==> src/rtl/synch_up_count_tff_pkg.sv <==
// Shared definitions for the synchronous T-flip-flop counter family.
//   default_modulus(width) : full binary count length, 2**width
//   TFF_RST_VAL            : value every T flip-flop takes while reset is high
package synch_up_count_tff_pkg;

  localparam logic TFF_RST_VAL = 1'b0;

  function automatic int default_modulus(input int width);
    return 2 ** width;
  endfunction

endpackage

==> src/rtl/synch_up_count_tff_t_ff_ar.sv <==
// T flip-flop with asynchronous active-high reset.
// Ports:
//   clk  : clock, rising edge
//   rst  : asynchronous reset, active high, forces q to TFF_RST_VAL
//   t    : toggle enable, sampled on the rising edge
//   q    : stored bit
//   qbar : complement of q
module t_ff_ar
  import synch_up_count_tff_pkg::*;
(
  input  logic clk,
  input  logic rst,
  input  logic t,
  output logic q,
  output logic qbar
);

  logic state;

  always_ff @(posedge clk or posedge rst) begin
    if (rst) begin
      state <= TFF_RST_VAL;
    end else if (t) begin
      state <= ~state;
    end
  end

  assign q    = state;
  assign qbar = ~state;

endmodule

==> src/rtl/synch_up_count_tff.sv <==
// Synchronous, cascadable modulo-MODULUS up counter built from T flip-flops.
// Every bit is stored in a t_ff_ar instance; this module only forms the toggle
// vector and decodes terminal count / carry.
// Parameters:
//   WIDTH   : counter width (>= 1)
//   MODULUS : count length, 2 <= MODULUS <= 2**WIDTH; sequence 0..MODULUS-1
// Ports:
//   clk  : clock, rising edge
//   rst  : asynchronous reset, active high (q -> 0)
//   en   : count enable
//   load : synchronous parallel load, wins over en
//   d    : load value (values >= MODULUS are accepted and recover on next count)
//   q    : count value
//   qbar : ~q
//   tc   : terminal count, q == MODULUS-1 (combinational)
//   co   : carry out, tc & en & ~load (combinational); feeds en of next stage
module synch_up_count_tff
  import synch_up_count_tff_pkg::*;
#(
  parameter int WIDTH   = 4,
  parameter int MODULUS = default_modulus(WIDTH)
) (
  input  logic             clk,
  input  logic             rst,
  input  logic             en,
  input  logic             load,
  input  logic [WIDTH-1:0] d,
  output logic [WIDTH-1:0] q,
  output logic [WIDTH-1:0] qbar,
  output logic             tc,
  output logic             co
);

  localparam logic [WIDTH-1:0] TERM      = WIDTH'(MODULUS - 1);
  localparam bit               IS_BINARY = (MODULUS == default_modulus(WIDTH));

  logic [WIDTH-1:0] t;

  generate
    if (IS_BINARY) begin : g_binary
      // Classic synchronous T-chain: bit i toggles when all lower bits are 1.
      logic [WIDTH-1:0] chain;

      always_comb begin
        chain    = '1;
        chain[0] = 1'b1;
        for (int i = 1; i < WIDTH; i++) begin
          chain[i] = chain[i-1] & q[i-1];
        end
      end

      always_comb begin
        t = '0;
        if (load) begin
          t = q ^ d;
        end else if (en) begin
          t = chain;
        end
      end
    end else begin : g_modulo
      // Toggle exactly the bits that differ from the wanted next value; the
      // wrap to 0 then becomes a toggle of every set bit. Using >= lets an
      // out-of-range loaded value fall back to 0 on the next count.
      logic [WIDTH-1:0] next_q;

      always_comb begin
        next_q = q;
        if (load) begin
          next_q = d;
        end else if (en) begin
          next_q = (q >= TERM) ? '0 : q + WIDTH'(1);
        end
      end

      assign t = q ^ next_q;
    end
  endgenerate

  for (genvar i = 0; i < WIDTH; i++) begin : g_bit
    t_ff_ar u_tff (
      .clk  (clk),
      .rst  (rst),
      .t    (t[i]),
      .q    (q[i]),
      .qbar (qbar[i])
    );
  end

  assign tc = (q == TERM);
  assign co = tc & en & ~load;

endmodule

==> config.mk <==
export PLATFORM = ihp-sg13g2
export DESIGN_NAME = synch_up_count_tff
export DESIGN_NICKNAME = d
export VERILOG_FILES = /design/src/rtl/synch_up_count_tff_pkg.sv /design/src/rtl/synch_up_count_tff_t_ff_ar.sv /design/src/rtl/synch_up_count_tff.sv
export SDC_FILE = /design/constraint.sdc
export NUM_CORES = 1
export LEC_CHECK = 0
export BUFFER_PORTS_ARGS = -buffer_cell sg13g2_buf_2
export CAP_MARGIN = 5
export CORE_AREA = 22 22 85 88
export DETAILED_ROUTE_END_ITERATION = 7
export DIE_AREA = 0 0 107 110
export SYNTH_ARGS = -nofsm -noshare
export SYNTH_HDL_FRONTEND = slang
export SYNTH_HIERARCHICAL = 1
export SYNTH_SLANG_ARGS = --single-unit
==> constraint.sdc <==
create_clock -name clk -period 1.6 [get_ports clk]
set_input_delay 0.24 -clock clk [delete_from_list [all_inputs] [get_ports clk]]
set_output_delay 0.24 -clock clk [all_outputs]
set_load 0.005 [all_outputs]
---- Yosys cells after proc, flatten, opt, wreduce, memory -nomap -nowiden ----
Cells that the tools add are included.
storage, ports and cells
  flip-flop bits (word level) ............. 4
  word-level logic and storage cells ...... 17
  output and inout port bits .............. 10
  input port bits ......................... 8
cells by class
  mux-type cells .......................... 2
  bitwise operators ....................... 10
  eq/ne operators ......................... 1
operators by type and width
  cell                  number
  $mux W4               2
  $not A1 Y1            5
  $and A1 B1 Y1         4
  $eq A4 B4 Y1 const B  1
  $xor A4 B4 Y4         1

---- Longest topological paths before layout ----
Gate-level depths: netlist of the first run.
  depth after elaboration ................. 4
  mapped depth ............................ 3
  depth with buffers taken out ............ 3

---- Hierarchy ----
Netlist of the first run, hierarchy kept.
modules (own cells, without submodules)
  module              area an instance (um^2)  sequential area each (um^2)  times used  cells an instance
  t_ff_ar             74.4                     49.0                         4           4
  synch_up_count_tff  192.3                    0.0                          1           15

---- Worst setup path after synthesis of the first run ----
No wires, ideal clock.
  path kind ............................... flip-flop to output port
  from .................................... register g_bit[0].u_tff.state
  to ...................................... output port co
  slack ................................... 0.811 ns
  cell stages (with the launch flop) ...... 3
  data arrival time ....................... 0.549 ns
  cells stage by stage .................... dfrbpq_1 and3_1 and4_1
between the ends
  cells in the longest elaborated chain, start to end .. 3
RTL lines
  element                      RTL line                          text
  start, declared              synch_up_count_tff_t_ff_ar.sv:18  logic state;
  start signal, assigned       synch_up_count_tff_t_ff_ar.sv:24  state <= ~state;
  $eq A4 B4 Y1                 synch_up_count_tff.sv:89          assign tc = (q == TERM);
  $and A1 B1 Y1 (2 in series)  synch_up_count_tff.sv:90          assign co = tc & en & ~load;
  end, declared                synch_up_count_tff.sv:31          output logic co
Every way passes these cells.

---- Worst setup path in the final report of the first run ----
Ends and elaborated chain as after synthesis.

==> results of run 1 <==
[path summary, 6_finish.rpt]
| path | start | end | cells after the start |
|---|---|---|---|
| max in group asynchronous | rst | g_bit[0].u_tff/q | 2 |
| worst max register to register | g_bit[1].u_tff/q | g_bit[3].u_tff/q | 3 |
| worst min-delay path | rst | g_bit[2].u_tff/q | 2 |
| min in group clk | g_bit[3].u_tff/q | g_bit[3].u_tff/q | 1 |
| worst max-delay path | g_bit[0].u_tff/q | co | 3 |
| worst min register to register | g_bit[3].u_tff/q | g_bit[3].u_tff/q | 1 |
[worst reg2reg max path, delay by kind of cell, from the launching register on]
| family | cells | stage delay, ps |
|---|---|---|
| flops | 1 | 270 |
| simple gates | 1 | 190 |
| mux | 1 | 100 |
| xor+xnor | 1 | 100 |
[synthesized netlist by cell type, drive strengths merged]
cell type  count
inv            9
xor2           6
dfrbpq         4
a21oi          3
and4           3
mux2           2
xnor2          2
and3           1
nor2           1
[power breakdown]
part | total (W) | switching (W) | internal, W
sequential | 0.000278 | 0.0000664 | 0.000211
clock | 0.0000619 | 0.0000251 | 0.0000365
combinational | 0.000208 | 0.0000791 | 0.000128
[metrics by stage]
step	std cells	hold slack, ps	util [%]	setup WS (ps)
floorplan	31	310.6	-	811.2
global placement	48	336.3	15.94	691.9
detailed placement	48	345.3	15.94	680.5
CTS	51	318.0	16.61	521.9
global route	51	316.7	16.61	485.7
finish	51	322.8	16.61	536.0
[per-layer routing]
metal	up-vias	track usage, %	part of all wire (%)
Metal5	-	0	0
Metal3	0	3.153	54
Metal2	116	3.799	46
Metal4	0	0	0
Metal1	140	-	-
[logic make-up after synthesis]
| logic type | Yosys count | synth area share [%] |
|---|---|---|
| flops | 4 | 40.00 |
| xor+xnor | 8 | 23.70 |
| compound gates | 3 | 5.556 |
| simple gates | 5 | 12.96 |
| mux | 2 | 7.778 |
| buf+inv | 9 | 10.00 |
[area by class of cell]
cell class	count	area, sq um	area share [%]
flip-flops and latches	4	196.0	29.19
clock buffers	3	27.22	4.054
inverters	9	48.99	7.297
repair buffers	17	154.2	22.97
multi-input cells	18	244.9	36.49
==> metrics.csv, run 1 <==
stage,metric,value,unit
run_status,outcome,completed,
global_routing,first-pass GRT wire length,1.886,mm
routing,routed len/inst,26.47,microns
timing,Final Hold Fails,0,
finish,Filler cells,315,
global_routing,initial antenna violation count,0,
yosys,"FF+latch count, synth",4,
finish,most frequent cells in the layout,"buf_2 (20), inv_1 (9), xor2_1 (6), dfrbpq_1 (4)",
die,Placeable Area,4041,sq um
die,TAP cells,0,
routing,Iter 0 DRT Violations,11,
cts,root buffer cell,buf_2,
cts,Post-CTS Hold Fix Bufs,0,
critical_path,crit path capture type,output port,
critical_path,CP Data Required Time,1360,ps
routing,detailed-route DRC error count,0,
cts,clock-pin slew on the worst setup and hold paths,30,ps
finish,Ant. Diodes,0,
power,PD cells,815.0,nW/um^2
critical_path,Startpoint Class,flop,
finish,"most common cell after layout, fill and taps aside",buf_2,
finish,ratio of cells with drive above 1 in the final layout,41.18,%
job,Max Cap Viol,0,
cts,CTS Sinks,4,
power,Design Power,0.0005471,W
finish,Synth-to-Final Area Change,37.04,%
placed_design,placed inst area,644.1,sq um
finish,final net count,61,
timing,pins over their fanout limit,0,
timing,RSZ-0062 raised after global routing,false,
power,Leakage,210.3,nW
yosys,share of the synthesized area in the top cell type,40.00,%
yosys,sequential share of the synthesized area,40.00,%
yosys,Syn Inst Count,31,
timing,setup_tns,0,ps
critical_path,Crit-path slowest cell,dfrbpq_1,
critical_path,"reg-to-reg slack, setup",820,ps
critical_path,crit-path cells,and3_1 > and4_1 > buf_2,
placed_design,gpl congestion,0.4954,
timing,f_max,0.9399,GHz
die,Die Span Y,110,microns
cts,Num CTS Buffers,3,
yosys,Netlist cell types,10,
routing,TritonRoute pass-1 iters,3,
global_routing,total gr overflow,0,
cts,post_cts resized,0,
timing,post-route minimum period,1064,ps
timing,final setup vio count,0,
yosys,warnings from Yosys,7,
timing,Setup Skew,0.9883,ps
die,initial core utilization,12.12,%
critical_path,buffers and inverters on the worst path,1,
yosys,top post-synthesis cells by area,"dfrbpq_1 (40%), xor2_1 (18%), inv_1 (10%)",
routing,WL Metal2,625,microns
cts,Clock Latency Late Sink,140,ps
die,row cnt,17,
routing,DR WL Metal3,724,microns
cts,H-tree Lvls,1,
timing,Worst slew margin,93.60,%
global_routing,largest net degree at the start of global routing,9,
routing,Metal4 WL,0,microns
die,Die X,107,microns
min_path,Worst Hold Class,in -> async,
placed_design,Port Buffer Count,17,
global_routing,GRT Overall Usage,1.725,%
routing,WL final,1.350,mm
global_routing,vias in the first global route,274,
timing,final period utilization,66.50,%
power,peak supply drop,0.001713,V
yosys,syn_nets,39,
critical_path,crit path kind,reg -> out,
critical_path,Top delay family on crit path,simple AND/OR/NAND/NOR gates,
critical_path,Critical Path Fanout Max,8,
routing,DRT antenna net count,0,
cts,CTS tree,built,
yosys,largest area contributor in the netlist,dfrbpq_1,
critical_path,Crit path largest cell delay,270,ps
die,number of top-level pins,18,
finish,max reg flops,4,
cts,setup bufs post-CTS,0,
finish,final instance area,671.3,sq um
critical_path,CP arrival,820,ps
routing,vias per cell,5.020,
yosys,syn_area_per_cell,15.80,sq um
die,full die area,11770,sq um
routing,via count,256,
timing,measured slew at the worst slew-check pin,160.5,ps
yosys,Post-Syn Area,489.9,sq um
timing,"Slew Viols, Final",0,
cts,Max Root-Sink Buffers,2,
No activity file was read; power rests on OpenSTA's default activity.
==> run 2: changes to the inputs <==
- clock period: 1.6 -> 1 ns (I/O delays scaled with it)
==> metrics.csv, run 2 (synthesized netlist as in run 1, its figures left out) <==
stage,metric,value,unit
timing,post-route minimum period,900.9,ps
timing,Final Hold Fails,0,
global_routing,global routing Metal4 resource utilization,0,%
cts,CTS tree,built,
routing,routed len/inst,25.78,microns
routing,DRT antenna net count,0,
die,Die X,107,microns
power,Leakage,208.9,nW
cts,root buffer cell,buf_2,
timing,final period utilization,90.09,%
cts,Max Root-Sink Buffers,2,
die,Placeable Area,4041,sq um
timing,Worst slew margin,93.98,%
critical_path,FF-to-FF End,g_bit[3].u_tff/q,
die,TAP cells,0,
routing,TritonRoute pass-1 iters,3,
timing,f_max,1.110,GHz
placed_design,gpl congestion,0.4930,
power,peak supply drop,0.002076,V
timing,Setup Skew,0.1433,ps
finish,most frequent cells in the layout,"buf_2 (20), inv_1 (9), xor2_1 (6), a21oi_1 (3), and4_1 (3)",
global_routing,GRT Overall Usage,1.689,%
critical_path,CP Data Required Time,850,ps
power,switching power,0.0002579,W
critical_path,reg2reg start,g_bit[2].u_tff/q,
placed_design,post-placement cell count,48,
timing,pins over their fanout limit,0,
critical_path,CP endpoint,co,
global_routing,total gr overflow,0,
finish,Ant. Diodes,0,
finish,final instance area,675.0,sq um
run_status,outcome,completed,
finish,ratio of cells with drive above 1 in the final layout,45.10,%
finish,max reg flops,4,
cts,CTS Sinks,4,
job,Max Cap Viol,0,
routing,detailed-route DRC error count,0,
power,clock share of power,11.0,%
global_routing,largest net degree at the start of global routing,9,
routing,via count,238,
routing,Iter 0 DRT Violations,12,
die,full die area,11770,sq um
placed_design,Port Buffer Count,17,
cts,Num CTS Buffers,3,
cts,clock-pin slew on the worst setup and hold paths,30,ps
timing,RSZ-0062 raised after global routing,false,
placed_design,placed inst area,644.1,sq um
cts,H-tree Lvls,1,
finish,final net count,61,
power,Gate power share,37.7,%
global_routing,Metal2 Usage GRT,3.472,%
critical_path,CP arrival,750,ps
routing,WL final,1.315,mm
finish,Filler cells,316,
cts,Clock Latency Late Sink,130,ps
power,Flop pwr share,51.3,%
critical_path,Reg2Reg Depth,3,
die,row cnt,17,
die,Die Span Y,110,microns
critical_path,CP Launch Point,g_bit[0].u_tff/q,
finish,Synth-to-Final Area Change,37.78,%
finish,"most common cell after layout, fill and taps aside",buf_2,
global_routing,GR peak layer,Metal2,
critical_path,Startpoint Class,flop,
timing,measured slew at the worst slew-check pin,151.0,ps
cts,Post-CTS Hold Fix Bufs,0,
critical_path,crit path capture type,output port,
power,internal power,0.0006107,W
timing,final setup vio count,0,
die,initial core utilization,12.12,%
critical_path,crit path kind,reg -> out,
timing,setup_tns,0,ps
critical_path,"reg-to-reg slack, setup",240,ps
global_routing,initial antenna violation count,0,
global_routing,vias in the first global route,259,
timing,"Slew Viols, Final",0,
power,switching part of the total power,29.69,%
global_routing,first-pass GRT wire length,1.900,mm
routing,vias per cell,4.667,
min_path,Worst Hold Class,in -> async,
global_routing,GRT Metal3 Usage,3.280,%
critical_path,Critical Path Fanout Max,8,
die,number of top-level pins,18,
finish,Final Instance Count excl. Fillers,51,
power,PD cells,1287,nW/um^2
-- run 2: cell type report --
type | count | area [sq um] | area share [%]
sequential | 4 | 199.6 | 29.57
inverter | 9 | 48.99 | 7.258
clock buffer | 3 | 27.22 | 4.032
multi-input combinational | 18 | 244.9 | 36.29
timing repair buffer | 17 | 154.2 | 22.85
-- run 2: metrics by stage --
stage	utilization, %	hold WS, ps	setup WS (ps)	total power [W]
final	16.70	225.9	99.07	0.0008689
after global routing	16.70	224.0	58.72	0.0009380
after CTS	16.61	226.5	33.85	0.0008787
after detailed placement	15.94	346.8	188.2	0.0007815
after global placement	15.94	333.5	205.3	0.0007742
after floorplan	-	281.3	277.8	0.0005836
-- run 2: worst max-delay path, cell delays in order (launching register included) --
cell      delay [ps]
dfrbpq_2         230
and3_1           150
and4_1           160
buf_2             80
-- run 2: how the worst min path moves through the flow --
stage / endpoint
final: g_bit[3].u_tff/q
after global routing: g_bit[3].u_tff/q
after CTS: g_bit[3].u_tff/q
after detailed placement: g_bit[1].u_tff/q
after global placement: g_bit[1].u_tff/q
after floorplan: g_bit[0].u_tff/q
-- run 2: metal layers --
| layer | wire length [microns] | vias to the layer above | share of wire [%] |
|---|---|---|---|
| Metal1 | - | 140 | - |
| Metal2 | 603 | 98 | 46 |
| Metal3 | 712 | 0 | 54 |
| Metal4 | 0 | 0 | 0 |
| Metal5 | 0 | - | 0 |
-- run 2: power by group through the flow --
stage                     clock [W]  sequential (W)  combinational, W
final                     0.0000953        0.000446          0.000328
after floorplan                   0        0.000418          0.000165
after CTS                 0.0000971        0.000443          0.000338
after global placement            0        0.000436          0.000338
after global routing       0.000107        0.000465          0.000366
after detailed placement          0        0.000444          0.000337
-- run 2: timing repair --
action,in CTS,in global routing
gates resized for setup,0,2
setup endpoints to repair,0,1
setup buffers,0,0
